--- src/rtl/spi_frame_slave.sv ---
// SPI mode-0 register-frame slave: snapshots positions/inputs at select and
// commits received velocities, outputs and config only on a length- and checksum-valid frame.
module spi_frame_slave #(
    parameter int N  = 4,
    parameter int PW = 21,
    parameter int VW = 16,
    parameter int DW = 14,
    parameter int IW = 16
) (
    input  logic              clk,
    input  logic              rst,
    input  logic              sck,
    input  logic              ssel,
    input  logic              mosi,
    output logic              miso,
    input  logic [N*PW-1:0]   pos,
    input  logic [IW-1:0]     din,
    output logic [N*VW-1:0]   vel,
    output logic [DW-1:0]     dout,
    output logic [15:0]       cfg,
    output logic              wdt_kick,
    output logic              frame_ok,
    output logic              frame_err,
    output logic [7:0]        err_cnt
);

    localparam int FL = 4 * N + 6;

    typedef enum logic [1:0] {S_IDLE, S_ACTIVE, S_CHECK} state_t;

    state_t          r_state, w_state_nx;
    logic [2:0]      r_sck_s, r_ssel_s, r_settle;
    logic [1:0]      r_mosi_s;
    logic            r_armed;
    logic [6:0]      r_rx;
    logic [2:0]      r_bit;
    logic [5:0]      r_byte_cnt;
    logic [7:0]      r_csum, r_rx_csum, r_tx, r_tx_csum;
    logic            r_cmd0;
    logic [7:0]      r_vel_lo [N];
    logic [VW-1:0]   r_vel_sh [N];
    logic [7:0]      r_dout_lo, r_cfg0;
    logic [DW-1:0]   r_dout_sh;
    logic [15:0]     r_cfg_sh;
    logic [N*PW-1:0] r_pos_snap;
    logic [IW-1:0]   r_din_snap;
    logic [1:0]      r_stat_snap;
    logic [7:0]      r_errc_snap;
    logic            r_last_ok, r_last_err;
    logic [N*VW-1:0] r_vel;
    logic [DW-1:0]   r_dout;
    logic [15:0]     r_cfg;
    logic            r_kick, r_ok, r_err;
    logic [7:0]      r_err_cnt;

    logic            w_sck_rise, w_sck_fall, w_ssel_fall, w_ssel_rise;
    logic            w_enter, w_good, w_bare, w_commit, w_reject;
    logic [7:0]      w_rx_byte, w_tx_byte;
    logic [6:0]      w_nidx;
    logic [23:0]     w_p;
    logic [15:0]     w_din16;

    assign w_sck_rise  = r_sck_s[1] & ~r_sck_s[2];
    assign w_sck_fall  = ~r_sck_s[1] & r_sck_s[2];
    assign w_ssel_fall = r_armed & r_ssel_s[2] & ~r_ssel_s[1];
    assign w_ssel_rise = ~r_ssel_s[2] & r_ssel_s[1];
    assign w_rx_byte   = {r_rx, r_mosi_s[1]};
    assign w_nidx      = {1'b0, r_byte_cnt} + 7'd1;
    assign w_din16     = 16'(r_din_snap);

    // NOTE: the ssel synchroniser resets to "deselected", which would look like a
    // falling edge if the pin is already low; r_armed blocks that until ssel is seen high.
    always_ff @(posedge clk or posedge rst) begin
        if (rst) begin
            r_sck_s  <= 3'b000;
            r_ssel_s <= 3'b111;
            r_mosi_s <= 2'b00;
            r_settle <= 3'b000;
            r_armed  <= 1'b0;
        end else begin
            r_sck_s  <= {r_sck_s[1:0], sck};
            r_ssel_s <= {r_ssel_s[1:0], ssel};
            r_mosi_s <= {r_mosi_s[0], mosi};
            r_settle <= {r_settle[1:0], 1'b1};
            if (r_settle[2] && r_ssel_s[2]) r_armed <= 1'b1;
        end
    end

    always_ff @(posedge clk or posedge rst) begin
        if (rst) r_state <= S_IDLE;
        else     r_state <= w_state_nx;
    end

    // NOTE: every always_comb output gets a default first so no latch is inferred.
    always_comb begin
        w_state_nx = r_state;
        w_enter    = 1'b0;
        w_commit   = 1'b0;
        w_reject   = 1'b0;
        w_good     = (r_byte_cnt == 6'(FL)) && (r_bit == 3'd0) && (r_rx_csum == r_csum);
        w_bare     = (r_byte_cnt == 6'd0) && (r_bit == 3'd0);
        case (r_state)
            S_IDLE: if (w_ssel_fall) begin
                w_state_nx = S_ACTIVE;
                w_enter    = 1'b1;
            end
            S_ACTIVE: if (w_ssel_rise) w_state_nx = S_CHECK;
            S_CHECK: begin
                w_state_nx = S_IDLE;
                w_commit   = w_good;
                w_reject   = !w_good && !w_bare;
            end
            default: w_state_nx = S_IDLE;
        endcase
    end

    // Next MISO byte, selected by the index of the byte about to be shifted out.
    always_comb begin
        w_tx_byte = 8'h00;
        w_p       = 24'h0;
        for (int k = 0; k < N; k++) begin
            w_p         = 24'h0;
            w_p[PW-1:0] = r_pos_snap[k*PW +: PW];
            if (w_nidx == 7'(1 + 4*k)) w_tx_byte = w_p[7:0];
            if (w_nidx == 7'(2 + 4*k)) w_tx_byte = w_p[15:8];
            if (w_nidx == 7'(3 + 4*k)) w_tx_byte = w_p[23:16];
        end
        if (w_nidx == 7'(4*N + 1)) w_tx_byte = w_din16[7:0];
        if (w_nidx == 7'(4*N + 2)) w_tx_byte = w_din16[15:8];
        if (w_nidx == 7'(4*N + 3)) w_tx_byte = {6'b0, r_stat_snap};
        if (w_nidx == 7'(4*N + 4)) w_tx_byte = r_errc_snap;
        if (w_nidx == 7'(FL - 1))  w_tx_byte = r_tx_csum;
    end

    always_ff @(posedge clk or posedge rst) begin
        if (rst) begin
            r_rx        <= '0;
            r_bit       <= '0;
            r_byte_cnt  <= '0;
            r_csum      <= '0;
            r_rx_csum   <= '0;
            r_tx        <= '0;
            r_tx_csum   <= '0;
            r_cmd0      <= 1'b0;
            r_dout_lo   <= '0;
            r_cfg0      <= '0;
            r_dout_sh   <= '0;
            r_cfg_sh    <= '0;
            r_pos_snap  <= '0;
            r_din_snap  <= '0;
            r_stat_snap <= '0;
            r_errc_snap <= '0;
            r_last_ok   <= 1'b0;
            r_last_err  <= 1'b0;
            r_vel       <= '0;
            r_dout      <= '0;
            r_cfg       <= '0;
            r_kick      <= 1'b0;
            r_ok        <= 1'b0;
            r_err       <= 1'b0;
            r_err_cnt   <= '0;
            for (int k = 0; k < N; k++) begin
                r_vel_lo[k] <= '0;
                r_vel_sh[k] <= '0;
            end
        end else begin
            r_ok   <= w_commit;
            r_err  <= w_reject;
            r_kick <= w_commit & r_cmd0;

            if (w_enter) begin
                r_pos_snap  <= pos;
                r_din_snap  <= din;
                r_stat_snap <= {r_last_err, r_last_ok};
                r_errc_snap <= r_err_cnt;
                r_byte_cnt  <= '0;
                r_bit       <= '0;
                r_csum      <= '0;
                r_tx        <= 8'hA5;
                r_tx_csum   <= 8'hA5;
            end

            if (r_state == S_ACTIVE) begin
                if (w_sck_rise) begin
                    r_rx  <= w_rx_byte[6:0];
                    r_bit <= r_bit + 3'd1;
                    if (r_bit == 3'd7) begin
                        if (r_byte_cnt != 6'd63)        r_byte_cnt <= r_byte_cnt + 6'd1;
                        if (r_byte_cnt < 6'(FL - 1))   r_csum     <= r_csum ^ w_rx_byte;
                        if (r_byte_cnt == 6'(FL - 1))  r_rx_csum  <= w_rx_byte;
                        if (r_byte_cnt == 6'd0)        r_cmd0     <= w_rx_byte[0];
                        for (int k = 0; k < N; k++) begin
                            if (r_byte_cnt == 6'(1 + 4*k)) r_vel_lo[k] <= w_rx_byte;
                            if (r_byte_cnt == 6'(2 + 4*k)) r_vel_sh[k] <= VW'({w_rx_byte, r_vel_lo[k]});
                        end
                        if (r_byte_cnt == 6'(4*N + 1)) r_dout_lo <= w_rx_byte;
                        if (r_byte_cnt == 6'(4*N + 2)) r_dout_sh <= DW'({w_rx_byte, r_dout_lo});
                        if (r_byte_cnt == 6'(4*N + 3)) r_cfg0    <= w_rx_byte;
                        if (r_byte_cnt == 6'(4*N + 4)) r_cfg_sh  <= {w_rx_byte, r_cfg0};
                        r_tx <= w_tx_byte;
                        if (w_nidx < 7'(FL - 1)) r_tx_csum <= r_tx_csum ^ w_tx_byte;
                    end
                end else if (w_sck_fall && r_bit != 3'd0) begin
                    // A freshly loaded byte already presents its MSB, so the byte-boundary fall must not shift.
                    r_tx <= {r_tx[6:0], 1'b0};
                end
            end

            if (w_commit) begin
                for (int k = 0; k < N; k++) r_vel[k*VW +: VW] <= r_vel_sh[k];
                r_dout     <= r_dout_sh;
                r_cfg      <= r_cfg_sh;
                r_last_ok  <= 1'b1;
                r_last_err <= 1'b0;
            end
            if (w_reject) begin
                if (r_err_cnt != 8'hFF) r_err_cnt <= r_err_cnt + 8'd1;
                r_last_ok  <= 1'b0;
                r_last_err <= 1'b1;
            end
        end
    end

    assign miso      = r_tx[7];
    assign vel       = r_vel;
    assign dout      = r_dout;
    assign cfg       = r_cfg;
    assign wdt_kick  = r_kick;
    assign frame_ok  = r_ok;
    assign frame_err = r_err;
    assign err_cnt   = r_err_cnt;

endmodule

--- config.mk ---
export PLATFORM = asap7
export DESIGN_NAME = spi_frame_slave
export DESIGN_NICKNAME = d
export VERILOG_FILES = /design/src/rtl/spi_frame_slave.sv
export SDC_FILE = /design/constraint.sdc
export NUM_CORES = 1
export LEC_CHECK = 0
export BUFFER_PORTS_ARGS = -buffer_cell BUFx2_ASAP7_75t_R
export CAP_MARGIN = 40
export CORE_UTILIZATION = 60
export CORNER = TC
export DETAILED_ROUTE_END_ITERATION = 16
export GPL_ROUTABILITY_DRIVEN = 0
export PLACE_DENSITY = 0.82
export SETUP_SLACK_MARGIN = 5.0
export SYNTH_ARGS = -nofsm -noshare
export SYNTH_HDL_FRONTEND = slang
export SYNTH_SLANG_ARGS = --single-unit
--- constraint.sdc ---
# times in ps, capacitances in fF
create_clock -name clk -period 3940 [get_ports clk]
set_input_delay 0 -clock clk [delete_from_list [all_inputs] [get_ports clk]]
set_output_delay 0 -clock clk [all_outputs]
set_load 5 [all_outputs]
==> run_summary.xml, run 1 <==
<?xml version="1.0" encoding="UTF-8"?>
<metrics>
  <group name="die">
    <metric name="die_y" unit="µm">23.7</metric>
    <metric name="initial_utilization" unit="%">60.4</metric>
    <metric name="dieArea" unit="µm²">562</metric>
    <metric name="floorplan.die.width" unit="µm">23.7</metric>
    <metric name="std_cell_rows" unit="">80</metric>
    <metric name="core_box_area" unit="µm²">468</metric>
    <metric name="top_level_ports" unit="">211</metric>
  </group>
  <group name="route">
    <metric name="m3WireLength" unit="µm">3600</metric>
    <metric name="initialDrtViolationCount" unit="">576</metric>
    <metric name="topRoutingLayerUsed" unit="">M5</metric>
    <metric name="drt_pre_antenna_iters" unit="">4</metric>
    <metric name="m2_length" unit="µm">2050</metric>
    <metric name="total_number_of_vias" unit="">21400</metric>
    <metric name="routed_wire_length_per_instance" unit="µm">2.38</metric>
    <metric name="ant_nets" unit="">0</metric>
    <metric name="detailroute.wirelength.m4" unit="µm">1140</metric>
    <metric name="routed_wl" unit="µm">7080</metric>
    <metric name="viasPerCell" unit="">7.22</metric>
    <metric name="post-route-drc-count" unit="">0</metric>
  </group>
  <group name="worst_hold_path">
    <metric name="hold-path-endpoint" unit="">r_ssel_s[0]</metric>
    <metric name="count_of_cells_along_the_worst_hold_path" unit="">7</metric>
    <metric name="min_path_type" unit="">in -&gt; reg</metric>
    <metric name="hold_path.startpoint" unit="">ssel</metric>
  </group>
  <group name="power">
    <metric name="total_leakage_power" unit="nW">277</metric>
    <metric name="power.density_cell_area" unit="nW/µm²">811</metric>
    <metric name="vdd_drop_max" unit="mV">0.567</metric>
  </group>
  <group name="clocking">
    <metric name="tritoncts" unit="">built</metric>
    <metric name="postCtsSetupBuffers" unit="">0</metric>
    <metric name="tritoncts.num_buffers" unit="">23</metric>
    <metric name="clkSinkCount" unit="">422</metric>
    <metric name="cts.root.buffer_cell" unit="">BUFx8_ASAP7_75t_R</metric>
    <metric name="cts_hold_buffers_added" unit="">489</metric>
    <metric name="clkTransAtPathRegs" unit="ps">22</metric>
    <metric name="clk-insertion-delay-late" unit="ps">98</metric>
    <metric name="ctsHtreeMaxLevel" unit="">1</metric>
    <metric name="cts.path.max_buffers" unit="">3</metric>
  </group>
  <group name="timing">
    <metric name="hold_slack" unit="ps">8.80</metric>
    <metric name="rsz0062_at_grt" unit="">false</metric>
    <metric name="fin_tns_setup" unit="ps">0</metric>
    <metric name="finalSetupViolCount" unit="">0</metric>
    <metric name="skew" unit="ps">12.0</metric>
    <metric name="worst_pin_slew" unit="ps">283</metric>
    <metric name="max_frequency" unit="MHz">1700</metric>
    <metric name="max_slew_violation_total_from_the_final_report" unit="">0</metric>
    <metric name="min_period" unit="ps">587</metric>
    <metric name="relSlewSlack" unit="%">11.4</metric>
    <metric name="timing.final.crit_share" unit="%">14.9</metric>
    <metric name="hold_violations" unit="">0</metric>
  </group>
  <group name="yosys">
    <metric name="synth_ff_type" unit="">DFFASRHQNx1_ASAP7_75t_R</metric>
    <metric name="syn-instance-count" unit="">1715</metric>
    <metric name="post_synth_instance_area" unit="µm²">283</metric>
    <metric name="synth.most_common_cell" unit="">DFFASRHQNx1_ASAP7_75t_R</metric>
    <metric name="post_synthesis_cell_type_count" unit="">38</metric>
    <metric name="syn_area_per_cell" unit="µm²">0.165</metric>
    <metric name="ys_seq_elements" unit="">422</metric>
    <metric name="synthDominantCellAreaShare" unit="%">56.6</metric>
    <metric name="post_synth_most_frequent_cells" unit="">422 x DFFASRHQNx1_ASAP7_75t_R, 224 x NAND2x1_ASAP7_75t_R, 219 x OA21x2_ASAP7_75t_R, 168 x AND2x2_ASAP7_75t_R, 164 x AOI21x1_ASAP7_75t_R</metric>
    <metric name="part_of_the_yosys_area_used_for_sequential_elements" unit="%">56.6</metric>
    <metric name="synth_largest_area_cell" unit="">DFFASRHQNx1_ASAP7_75t_R</metric>
    <metric name="synth.area.top_cells" unit="">DFFASRHQNx1_ASAP7_75t_R 57%, OA21x2_ASAP7_75t_R 7.9%, NAND2x1_ASAP7_75t_R 6.9%, AOI21x1_ASAP7_75t_R 6.8%, AND2x2_ASAP7_75t_R 5.2%</metric>
    <metric name="asyncSetResetFlopFracSynth" unit="%">100</metric>
    <metric name="ys_warn_count" unit="">1</metric>
  </group>
  <group name="job">
    <metric name="maxCapViolations" unit="">0</metric>
  </group>
  <group name="setup_path">
    <metric name="path_delay_family" unit="">buffers and inverters</metric>
    <metric name="worst_ep_arrival_time" unit="ps">660</metric>
    <metric name="crit_path_end_kind" unit="">flip-flop</metric>
    <metric name="timing.setup.critical_path_class" unit="">reg -&gt; reg</metric>
    <metric name="worstRegToRegCells" unit="">8</metric>
    <metric name="worst_path_max_stage_delay" unit="ps">98</metric>
    <metric name="cp.required" unit="ps">4013</metric>
    <metric name="crit_buf_inv" unit="">3</metric>
    <metric name="critical_path.slowest_cell" unit="">DFFASRHQNx1_ASAP7_75t_R</metric>
    <metric name="rrSetupSlack" unit="ps">3353</metric>
    <metric name="worst_r2r_startpoint" unit="">r_byte_cnt[2]</metric>
    <metric name="crit_fanout" unit="">99</metric>
    <metric name="crit-reg2reg-capture" unit="">cfg[6]</metric>
    <metric name="crit_path_cell_trace" unit="">INVx1 &gt; AND4x1 &gt; AND5x1 &gt; AND4x2 &gt; NAND3x2 &gt; INVx5 &gt; BUFx6f &gt; OA21x2</metric>
    <metric name="critPathLaunchType" unit="">flip-flop</metric>
  </group>
  <group name="grt">
    <metric name="grt_usage" unit="%">14.2</metric>
    <metric name="grt_first_pass_wirelength" unit="µm">10400</metric>
    <metric name="grt-ovfl-total" unit="">0</metric>
    <metric name="grt_start_max_net_pins" unit="">123</metric>
    <metric name="first_global_vias" unit="">18900</metric>
  </group>
  <group name="final_layout">
    <metric name="diodes" unit="">0</metric>
    <metric name="synthToLayoutAreaGrowth" unit="%">27.3</metric>
    <metric name="layout.core_utilization" unit="%">76.9</metric>
    <metric name="post_layout_nonfiller_instances" unit="">2969</metric>
    <metric name="fillerInstances" unit="">1879</metric>
    <metric name="drive_above_1_share" unit="%">45.0</metric>
    <metric name="nets" unit="">2898</metric>
  </group>
  <group name="placement">
    <metric name="dpl.hpwl" unit="µm">3800</metric>
    <metric name="dpl.cell_count" unit="">2402</metric>
    <metric name="portBuffers" unit="">210</metric>
  </group>
  <group name="status">
    <metric name="outcome" unit="">finished clean</metric>
  </group>
</metrics>
-- worst register-to-register path: cells and delay by family (launching register included) --
kind | cells | stage delay (ps)
buffers and inverters | 3 | 220
AOI/OAI and AO/OA | 1 | 89
and+or+nand+nor | 4 | 155
DFF | 1 | 98
-- state kept, by name, indices dropped and copies added (netlist names), 8 cells and up --
name	cells
r_cfg_sh	16
r_dout_lo	8
err_cnt	8
r_tx	8
r_rx_csum	8
r_errc_snap	8
dout	14
cfg	16
r_pos_snap	84
vel	64
r_cfg0	8
r_vel_sh	64
r_csum	8
r_din_snap	16
r_tx_csum	8
r_vel_lo	32
r_dout_sh	14
-- report_power, final --
part,internal [mW],switching (mW)
sequential,0.109,0.0232
clock,0.0428,0.0450
combinational,0.0392,0.0322
total,0.191,0.100
-- through the flow --
step / area, µm² / total power [mW] / setup slack (ps)
2_1_floorplan: 301 / 0.173 / 2337
6_report: 360 / 0.292 / 3353
5_1_grt: 360 / 0.297 / 3345
3_5_place_dp: 312 / 0.180 / 3369
3_3_place_gp: 311 / 0.179 / 3377
4_1_cts: 357 / 0.283 / 3364
-- worst max path at each step --
| stage | end | start | slack, ps | cells after the start |
|---|---|---|---|---|
| floorplan | r_ssel_s[0] | rst | 2337 | 1 |
| global placement | cfg[7] | r_byte_cnt[2] | 3377 | 8 |
| finish | cfg[6] | r_byte_cnt[2] | 3353 | 8 |
| CTS | cfg[3] | r_byte_cnt[2] | 3364 | 8 |
| global route | cfg[6] | r_byte_cnt[2] | 3345 | 8 |
| detailed placement | cfg[6] | r_byte_cnt[2] | 3369 | 8 |
-- cell families (layout without fill, tap and decap cells) --
logic type / Yosys count / in the layout / synth area share, %
AND/OR/NAND/NOR: 513 / 513 / 16.4
XOR/XNOR: 11 / 11 / 0.624
buffers and inverters: 260 / 932 / 6.15
AO/OA/AOI/OAI: 508 / 508 / 20.2
other: 1 / 423 / 0.0155
flip-flops: 422 / 422 / 56.6
-- layer usage --
layer / track usage (%) / up-vias
M7: 0 / -
M6: 0 / 0
M5: 3.45 / 0
M4: 3.65 / 251
M3: 30.1 / 2302
M2: 33.0 / 11500
M1: - / 7373
-- cells in the final DEF, fill, tap and decap left out, drive strengths merged, types with 11 or more instances in the layout --
| cell type | count |
|---|---|
| TIEHI | 423 |
| AND4 | 11 |
| OA211 | 13 |
| INV | 157 |
| OR2 | 12 |
| AND3 | 11 |
| XNOR2 | 11 |
| AO21 | 29 |
| OR4 | 20 |
| OR5 | 11 |
| OAI21 | 18 |
| OAI22 | 15 |
| NAND2 | 225 |
| NOR2 | 24 |
| AND2 | 168 |
| BUF | 774 |
| OA21 | 219 |
| DFFASRHQN | 422 |
| OR3 | 25 |
| AOI21 | 164 |
| OA22 | 39 |
-- cell type report --
| type | count | area [µm²] | area share (%) |
|---|---|---|---|
| Sequential cell | 422 | 160 | 44.5 |
| Multi-Input combinational cell | 1032 | 105 | 29.2 |
| Tap cell | 160 | 4.67 | 1.30 |
| Tie cell | 423 | 18.5 | 5.14 |
| Timing Repair Buffer | 745 | 55.7 | 15.5 |
| Clock buffer | 29 | 7.74 | 2.15 |
| Inverter | 146 | 6.52 | 1.81 |
| Clock inverter | 12 | 1.33 | 0.369 |
No activity file was read; power rests on OpenSTA's default activity.
==> run 2: changes to the inputs <==
ABC_AREA = 1   (was default)
clock period = 577 ps   (was 3940 ps; I/O delays follow)
==> run 2 against run 1 <==
- the run now ends with slew limit unresolved
- largest power group unchanged
- design area is 4.5% higher
- via count up 9.0%
- worst setup slack got worse by 3300 ps
- critical endpoint is now r_vel_lo[8]
==> run_summary.xml, run 2 <==
<?xml version="1.0" encoding="UTF-8"?>
<metrics>
  <group name="clocking">
    <metric name="cts.path.max_buffers" unit="">3</metric>
    <metric name="clkTransAtPathRegs" unit="ps">18</metric>
    <metric name="cts.root.buffer_cell" unit="">BUFx8_ASAP7_75t_R</metric>
    <metric name="postCtsSetupBuffers" unit="">0</metric>
    <metric name="clkSinkCount" unit="">422</metric>
    <metric name="clk-insertion-delay-late" unit="ps">98</metric>
    <metric name="cts_hold_buffers_added" unit="">523</metric>
    <metric name="tritoncts" unit="">built</metric>
    <metric name="tritoncts.num_buffers" unit="">23</metric>
    <metric name="ctsHtreeMaxLevel" unit="">1</metric>
  </group>
  <group name="yosys">
    <metric name="synthDominantCellAreaShare" unit="%">54.1</metric>
    <metric name="ys_seq_elements" unit="">422</metric>
    <metric name="syn-instance-count" unit="">2055</metric>
    <metric name="synth_ff_type" unit="">DFFASRHQNx1_ASAP7_75t_R</metric>
    <metric name="syn_area_per_cell" unit="µm²">0.144</metric>
    <metric name="post_synth_most_frequent_cells" unit="">422 x DFFASRHQNx1_ASAP7_75t_R, 365 x INVx1_ASAP7_75t_R, 322 x AO21x1_ASAP7_75t_R, 319 x NOR2x1_ASAP7_75t_R, 133 x NAND2x1_ASAP7_75t_R</metric>
    <metric name="synth.area.top_cells" unit="">DFFASRHQNx1_ASAP7_75t_R 54%, AO21x1_ASAP7_75t_R 9.5%, NOR2x1_ASAP7_75t_R 9.4%, INVx1_ASAP7_75t_R 5.4%, NAND2x1_ASAP7_75t_R 3.9%</metric>
    <metric name="asyncSetResetFlopFracSynth" unit="%">100</metric>
    <metric name="post_synth_instance_area" unit="µm²">296</metric>
    <metric name="synth.most_common_cell" unit="">DFFASRHQNx1_ASAP7_75t_R</metric>
    <metric name="synth_largest_area_cell" unit="">DFFASRHQNx1_ASAP7_75t_R</metric>
    <metric name="part_of_the_yosys_area_used_for_sequential_elements" unit="%">54.1</metric>
    <metric name="ys_warn_count" unit="">1</metric>
    <metric name="post_synthesis_cell_type_count" unit="">39</metric>
  </group>
  <group name="setup_path">
    <metric name="critPathLaunch" unit="">r_byte_cnt[1]</metric>
    <metric name="critical_path.slowest_cell" unit="">NAND2x1_ASAP7_75t_R</metric>
    <metric name="crit_fanout" unit="">16</metric>
    <metric name="critPathLaunchType" unit="">flip-flop</metric>
    <metric name="worstRegToRegCells" unit="">6</metric>
    <metric name="worstSetupEndpoint" unit="">r_vel_lo[8]</metric>
    <metric name="rrSetupSlack" unit="ps">85</metric>
    <metric name="critical-path-top-cell-by-count" unit="">NAND2x1_ASAP7_75t_R</metric>
    <metric name="timing.setup.critical_path_class" unit="">reg -&gt; reg</metric>
    <metric name="crit_path_cell_trace" unit="">INVx2 &gt; NOR2x2 &gt; NAND2x1 &gt; NOR2x1 &gt; NAND2x1 &gt; OA21x2</metric>
    <metric name="crit_path_end_kind" unit="">flip-flop</metric>
    <metric name="crit-reg2reg-capture" unit="">r_vel_lo[8]</metric>
    <metric name="cp.required" unit="ps">652</metric>
    <metric name="worst_path_max_stage_delay" unit="ps">103</metric>
    <metric name="worst_ep_arrival_time" unit="ps">567</metric>
    <metric name="worst_r2r_startpoint" unit="">r_byte_cnt[1]</metric>
  </group>
  <group name="job">
    <metric name="maxCapViolations" unit="">0</metric>
  </group>
  <group name="die">
    <metric name="dieArea" unit="µm²">586</metric>
    <metric name="floorplan.die.width" unit="µm">24.2</metric>
    <metric name="std_cell_rows" unit="">81</metric>
    <metric name="die_y" unit="µm">24.2</metric>
    <metric name="core_box_area" unit="µm²">484</metric>
    <metric name="initial_utilization" unit="%">61.1</metric>
    <metric name="top_level_ports" unit="">211</metric>
  </group>
  <group name="route">
    <metric name="initialDrtViolationCount" unit="">720</metric>
    <metric name="total_number_of_vias" unit="">23400</metric>
    <metric name="routed_wire_length_per_instance" unit="µm">2.30</metric>
    <metric name="m3WireLength" unit="µm">3870</metric>
    <metric name="routed_wl" unit="µm">7660</metric>
    <metric name="topRoutingLayerUsed" unit="">M7</metric>
    <metric name="detailroute.wirelength.m4" unit="µm">1050</metric>
    <metric name="viasPerCell" unit="">7.02</metric>
    <metric name="m2_length" unit="µm">2190</metric>
    <metric name="ant_nets" unit="">0</metric>
    <metric name="post-route-drc-count" unit="">0</metric>
    <metric name="drt_pre_antenna_iters" unit="">4</metric>
  </group>
  <group name="power">
    <metric name="pwr-share-comb" unit="%">28.2</metric>
    <metric name="vdd_drop_max" unit="mV">3.27</metric>
    <metric name="total_leakage_power" unit="nW">279</metric>
    <metric name="power.switching_fraction" unit="%">35.4</metric>
    <metric name="power_frac_seq" unit="%">40.3</metric>
    <metric name="clock_power_share" unit="%">31.4</metric>
    <metric name="power.internal" unit="mW">1.28</metric>
    <metric name="power.density_cell_area" unit="nW/µm²">5290</metric>
    <metric name="total_switching_power" unit="mW">0.703</metric>
  </group>
  <group name="final_layout">
    <metric name="synthToLayoutAreaGrowth" unit="%">27.0</metric>
    <metric name="regMostFlops" unit="">r_pos_snap</metric>
    <metric name="layout.area.seq" unit="µm²">160</metric>
    <metric name="drive_above_1_share" unit="%">31.9</metric>
    <metric name="final_common_cell" unit="">BUFx2_ASAP7_75t_R</metric>
    <metric name="largest_reg_flops" unit="">84</metric>
    <metric name="final_area" unit="µm²">376</metric>
    <metric name="area_of_the_multi_input_gates" unit="µm²">110</metric>
    <metric name="post_layout_nonfiller_instances" unit="">3330</metric>
    <metric name="diodes" unit="">0</metric>
    <metric name="most-common-layout-cells" unit="">734 x BUFx2_ASAP7_75t_R, 423 x TIEHIx1_ASAP7_75t_R, 422 x DFFASRHQNx1_ASAP7_75t_R, 363 x INVx1_ASAP7_75t_R, 322 x AO21x1_ASAP7_75t_R</metric>
    <metric name="nets" unit="">3256</metric>
    <metric name="fillerInstances" unit="">1987</metric>
  </group>
  <group name="worst_hold_path">
    <metric name="min_path_type" unit="">in -&gt; reg</metric>
    <metric name="count_of_cells_along_the_worst_hold_path" unit="">7</metric>
  </group>
  <group name="grt">
    <metric name="grt_usage" unit="%">15.6</metric>
    <metric name="grt_start_max_net_pins" unit="">150</metric>
    <metric name="grt-ovfl-total" unit="">0</metric>
    <metric name="first_global_vias" unit="">21200</metric>
    <metric name="grt_first_pass_wirelength" unit="µm">11600</metric>
  </group>
  <group name="timing">
    <metric name="rsz0062_at_grt" unit="">false</metric>
    <metric name="fin_tns_setup" unit="ps">0</metric>
    <metric name="skew" unit="ps">12.2</metric>
    <metric name="min_period" unit="ps">492</metric>
    <metric name="max_slew_violation_total_from_the_final_report" unit="">42</metric>
    <metric name="hold_violations" unit="">0</metric>
    <metric name="finalSetupViolCount" unit="">0</metric>
    <metric name="relSlewSlack" unit="%">-10.0</metric>
    <metric name="timing.final.crit_share" unit="%">85.3</metric>
    <metric name="max_frequency" unit="MHz">2030</metric>
    <metric name="worst_pin_slew" unit="ps">352</metric>
  </group>
  <group name="placement">
    <metric name="dpl.cell_count" unit="">2765</metric>
    <metric name="dpl_cell_area" unit="µm²">328</metric>
    <metric name="dpl.hpwl" unit="µm">4300</metric>
    <metric name="portBuffers" unit="">210</metric>
  </group>
  <group name="status">
    <metric name="outcome" unit="">finished with violations</metric>
    <metric name="failing_checks" unit="">slew limit</metric>
  </group>
</metrics>
-- run 2: changes by cell type after synthesis, sizes merged, moves of 13 or more --
cell	change
AO21	+323
NOR2	+306
INV	+230
OA21	-166
AOI21	-149
AND2	-90
NAND2	-87
OA22	-35
AND3	+30
AOI22	+23
OR4	-16
NAND3	+15
NOR3	+14
OAI22	-13
-- run 2: worst max-delay path, delay by kind of cell, from the launching register on --
kind | cells | cell delay [ps]
buffers and inverters | 1 | 32
and+or+nand+nor | 4 | 289
AOI/OAI and AO/OA | 1 | 45
DFF | 1 | 91
-- run 2: cells by family after synthesis --
logic type,synth area share [%]
and+or+nand+nor,20.4
AOI/OAI and AO/OA,16.3
buffers and inverters,8.66
DFF,54.1
xor gates and xnor gates,0.542
other,0.0148
-- run 2: cell type report --
cell class | instances | share of cell area, %
Clock buffer | 31 | 2.20
Clock inverter | 11 | 0.303
Inverter | 376 | 4.47
Multi-Input combinational cell | 1154 | 29.3
Sequential cell | 422 | 42.6
Tap cell | 162 | 1.26
Tie cell | 423 | 4.92
Timing Repair Buffer | 751 | 15.0
-- run 2: per-stage QoR --
| stage | hold slack (ps) | setup WS, ps | util (%) | power [mW] |
|---|---|---|---|---|
| global route | 2.19 | 79.3 | 77.6 | 2.02 |
| detailed placement | 5.67 | 102 | 67.8 | 1.20 |
| CTS | 1.79 | 99.4 | 77.6 | 1.93 |
| floorplan | -10.4 | 38.2 | - | 1.13 |
| global placement | 5.54 | 115 | 67.6 | 1.19 |
| finish | 4.59 | 85.1 | 77.6 | 1.99 |
-- run 2: routing by layer --
| metal | vias up | global-route usage (%) |
|---|---|---|
| M1 | 8140 | - |
| M4 | 393 | 3.58 |
| M5 | 28 | 6.03 |
| M3 | 2444 | 32.9 |
| M7 | - | 0.899 |
| M2 | 12300 | 33.7 |
| M6 | 22 | 0.0105 |
-- run 2: worst min path at each step --
| stage | from | end | slack (ps) |
|---|---|---|---|
| 5_1_grt | sck | r_sck_s[0] | 2 |
| 6_report | ssel | r_ssel_s[0] | 5 |
| 4_1_cts | ssel | r_ssel_s[0] | 2 |
| 2_1_floorplan | mosi | r_mosi_s[0] | -10 |
| 3_5_place_dp | mosi | r_mosi_s[0] | 6 |
| 3_3_place_gp | mosi | r_mosi_s[0] | 6 |
-- run 2: power groups by stage --
stage / sequential, mW / clock (mW) / combinational (mW)
after floorplan: 0.775 / 0 / 0.359
after global placement: 0.804 / 0 / 0.391
after detailed placement: 0.805 / 0 / 0.398
after CTS: 0.791 / 0.620 / 0.521
after global routing: 0.803 / 0.646 / 0.575
final: 0.802 / 0.624 / 0.561
==> run 3: changes to the inputs <==
GPL_TIMING_DRIVEN = 0   (was default)
MAX_ROUTING_LAYER = M5   (was default)
==> run 3 against run 2 <==
- largest cell class unchanged
- critical endpoint is now r_tx_csum[6]
- clock-buffer cell count is 1 lower
- non-clock buffer count is 107 higher
- the run still ends with slew limit unresolved
- design area is 2.3% higher
- combinational power is 7.5% higher
==> run_summary.xml, run 3 (synthesis gave the netlist of run 2 again) <==
<?xml version="1.0" encoding="UTF-8"?>
<metrics>
  <group name="route">
    <metric name="drt_pre_antenna_iters" unit="">4</metric>
    <metric name="viasPerCell" unit="">6.97</metric>
    <metric name="total_number_of_vias" unit="">23900</metric>
    <metric name="routed_wl" unit="µm">8230</metric>
    <metric name="initialDrtViolationCount" unit="">805</metric>
    <metric name="post-route-drc-count" unit="">0</metric>
    <metric name="ant_nets" unit="">0</metric>
    <metric name="routed_wire_length_per_instance" unit="µm">2.40</metric>
  </group>
  <group name="final_layout">
    <metric name="final_common_cell" unit="">BUFx2_ASAP7_75t_R</metric>
    <metric name="most-common-layout-cells" unit="">822 x BUFx2_ASAP7_75t_R, 423 x TIEHIx1_ASAP7_75t_R, 422 x DFFASRHQNx1_ASAP7_75t_R, 364 x INVx1_ASAP7_75t_R, 322 x AO21x1_ASAP7_75t_R</metric>
    <metric name="diodes" unit="">0</metric>
    <metric name="largest_reg_flops" unit="">84</metric>
    <metric name="post_layout_nonfiller_instances" unit="">3434</metric>
    <metric name="final_area" unit="µm²">385</metric>
    <metric name="synthToLayoutAreaGrowth" unit="%">30.0</metric>
    <metric name="regMostFlops" unit="">r_pos_snap</metric>
    <metric name="nets" unit="">3363</metric>
    <metric name="drive_above_1_share" unit="%">34.0</metric>
  </group>
  <group name="job">
    <metric name="maxCapViolations" unit="">0</metric>
  </group>
  <group name="die">
    <metric name="floorplan.die.width" unit="µm">24.2</metric>
    <metric name="top_level_ports" unit="">211</metric>
    <metric name="std_cell_rows" unit="">81</metric>
    <metric name="dieArea" unit="µm²">586</metric>
    <metric name="core_box_area" unit="µm²">484</metric>
    <metric name="initial_utilization" unit="%">61.1</metric>
    <metric name="die_y" unit="µm">24.2</metric>
  </group>
  <group name="setup_path">
    <metric name="timing.setup.critical_path_class" unit="">reg -&gt; reg</metric>
    <metric name="worstRegToRegCells" unit="">12</metric>
    <metric name="crit_fanout" unit="">8</metric>
    <metric name="critPathLaunchType" unit="">flip-flop</metric>
    <metric name="rrSetupSlack" unit="ps">155</metric>
    <metric name="worst_path_max_stage_delay" unit="ps">84</metric>
    <metric name="crit_path_end_kind" unit="">flip-flop</metric>
    <metric name="worst_ep_arrival_time" unit="ps">496</metric>
    <metric name="cp.required" unit="ps">652</metric>
    <metric name="crit_path_cell_trace" unit="">INVx2 &gt; NOR2x2 &gt; INVx1 &gt; NOR2x1 &gt; AOI22x1 &gt; NAND2x1 &gt; NOR2x1 &gt; INVx1 &gt; OAI21x1 &gt; AOI21x1 &gt; OAI21x1 &gt; NAND2x1</metric>
    <metric name="crit-reg2reg-capture" unit="">r_tx_csum[6]</metric>
    <metric name="critical_path.slowest_cell" unit="">DFFASRHQNx1_ASAP7_75t_R</metric>
    <metric name="worst_r2r_startpoint" unit="">r_byte_cnt[2]</metric>
  </group>
  <group name="worst_hold_path">
    <metric name="hold_path.startpoint" unit="">pos[9]</metric>
    <metric name="count_of_cells_along_the_worst_hold_path" unit="">7</metric>
    <metric name="min_path_type" unit="">in -&gt; reg</metric>
    <metric name="hold-path-endpoint" unit="">r_pos_snap[9]</metric>
  </group>
  <group name="timing">
    <metric name="hold_violations" unit="">0</metric>
    <metric name="finalSetupViolCount" unit="">0</metric>
    <metric name="skew" unit="ps">14.1</metric>
    <metric name="min_period" unit="ps">422</metric>
    <metric name="timing.final.crit_share" unit="%">73.1</metric>
    <metric name="worst_pin_slew" unit="ps">363</metric>
    <metric name="relSlewSlack" unit="%">-13.4</metric>
    <metric name="max_frequency" unit="MHz">2370</metric>
    <metric name="setup_slack" unit="ps">155</metric>
    <metric name="max_slew_violation_total_from_the_final_report" unit="">67</metric>
    <metric name="rsz0062_at_grt" unit="">false</metric>
  </group>
  <group name="power">
    <metric name="power.density_cell_area" unit="nW/µm²">5200</metric>
    <metric name="power" unit="mW">2.00</metric>
    <metric name="total_leakage_power" unit="nW">295</metric>
    <metric name="vdd_drop_max" unit="mV">3.30</metric>
  </group>
  <group name="clocking">
    <metric name="tritoncts" unit="">built</metric>
    <metric name="cts_hold_buffers_added" unit="">543</metric>
    <metric name="clkTransAtPathRegs" unit="ps">23</metric>
    <metric name="tritoncts.num_buffers" unit="">23</metric>
    <metric name="postCtsSetupBuffers" unit="">0</metric>
    <metric name="cts.root.buffer_cell" unit="">BUFx8_ASAP7_75t_R</metric>
    <metric name="clk-insertion-delay-late" unit="ps">104</metric>
    <metric name="cts.repair.resized" unit="">0</metric>
    <metric name="ctsHtreeMaxLevel" unit="">1</metric>
    <metric name="clkSinkCount" unit="">422</metric>
    <metric name="cts.path.max_buffers" unit="">3</metric>
  </group>
  <group name="grt">
    <metric name="grt_first_pass_wirelength" unit="µm">12400</metric>
    <metric name="grt-ovfl-total" unit="">0</metric>
    <metric name="first_global_vias" unit="">22100</metric>
    <metric name="grt_start_max_net_pins" unit="">145</metric>
    <metric name="grt_usage" unit="%">21.9</metric>
  </group>
  <group name="placement">
    <metric name="dpl_cell_area" unit="µm²">336</metric>
    <metric name="pre_cts_slack" unit="ps">185</metric>
    <metric name="dpl.hpwl" unit="µm">4760</metric>
    <metric name="portBuffers" unit="">210</metric>
    <metric name="dpl.cell_count" unit="">2852</metric>
  </group>
  <group name="status">
    <metric name="outcome" unit="">finished with violations</metric>
    <metric name="failing_checks" unit="">slew limit</metric>
  </group>
</metrics>
## run 3: critical path, delay by kind of cell, from the launching register on
family	cells	cell delay (ps)
AO/OA/AOI/OAI	4	74
flip-flops	1	84
AND/OR/NAND/NOR	5	154
buffers and inverters	3	77
## run 3: how the worst max path moves through the flow
stage,start,end,slack [ps],cells past startpoint
after floorplan,rst,r_ssel_s[0],38,1
after CTS,r_byte_cnt[2],r_vel_lo[14],172,7
after global routing,r_byte_cnt[2],r_tx_csum[6],145,12
after detailed placement,r_byte_cnt[2],r_vel_lo[14],185,7
after global placement,rst,r_ssel_s[2],-95,2
final,r_byte_cnt[2],r_tx_csum[6],155,12
## run 3: layout make-up
cell class / count / area (µm²)
clock buffer: 30 / 8.15
buffer: 102 / 9.01
multi-input combinational: 1154 / 110
sequential: 422 / 160
clock inverter: 9 / 1.05
tie: 423 / 18.5
tap: 162 / 4.72
timing repair buffer: 756 / 56.2
inverter: 376 / 16.8
fill: 1988 / 99.5
## run 3: routing by layer
metal / track usage [%] / vias up / routed length, µm
M6: - / 0 / 0
M3: 36.3 / 2586 / 4190
M7: - / - / 0
M2: 34.7 / 12500 / 2260
M5: 7.74 / 0 / 653
M4: 3.79 / 470 / 1140
M1: - / 8351 / -
## run 3: report_power, final
part,switching (mW),internal (mW),total [mW]
Sequential,0.0761,0.708,0.784
Combinational,0.323,0.279,0.603
Clock,0.307,0.306,0.613
## run 3: per-stage QoR
| step | setup TNS [ps] | util [%] | hold WS, ps |
|---|---|---|---|
| after detailed placement | 0 | 69.4 | 5.52 |
| after CTS | 0 | 79.4 | 0.00355 |
| after global placement | -259 | 69.1 | 5.54 |
| after floorplan | 0 | - | -10.4 |
| after global routing | 0 | 79.4 | 2.96 |
| final | 0 | 79.4 | 3.93 |
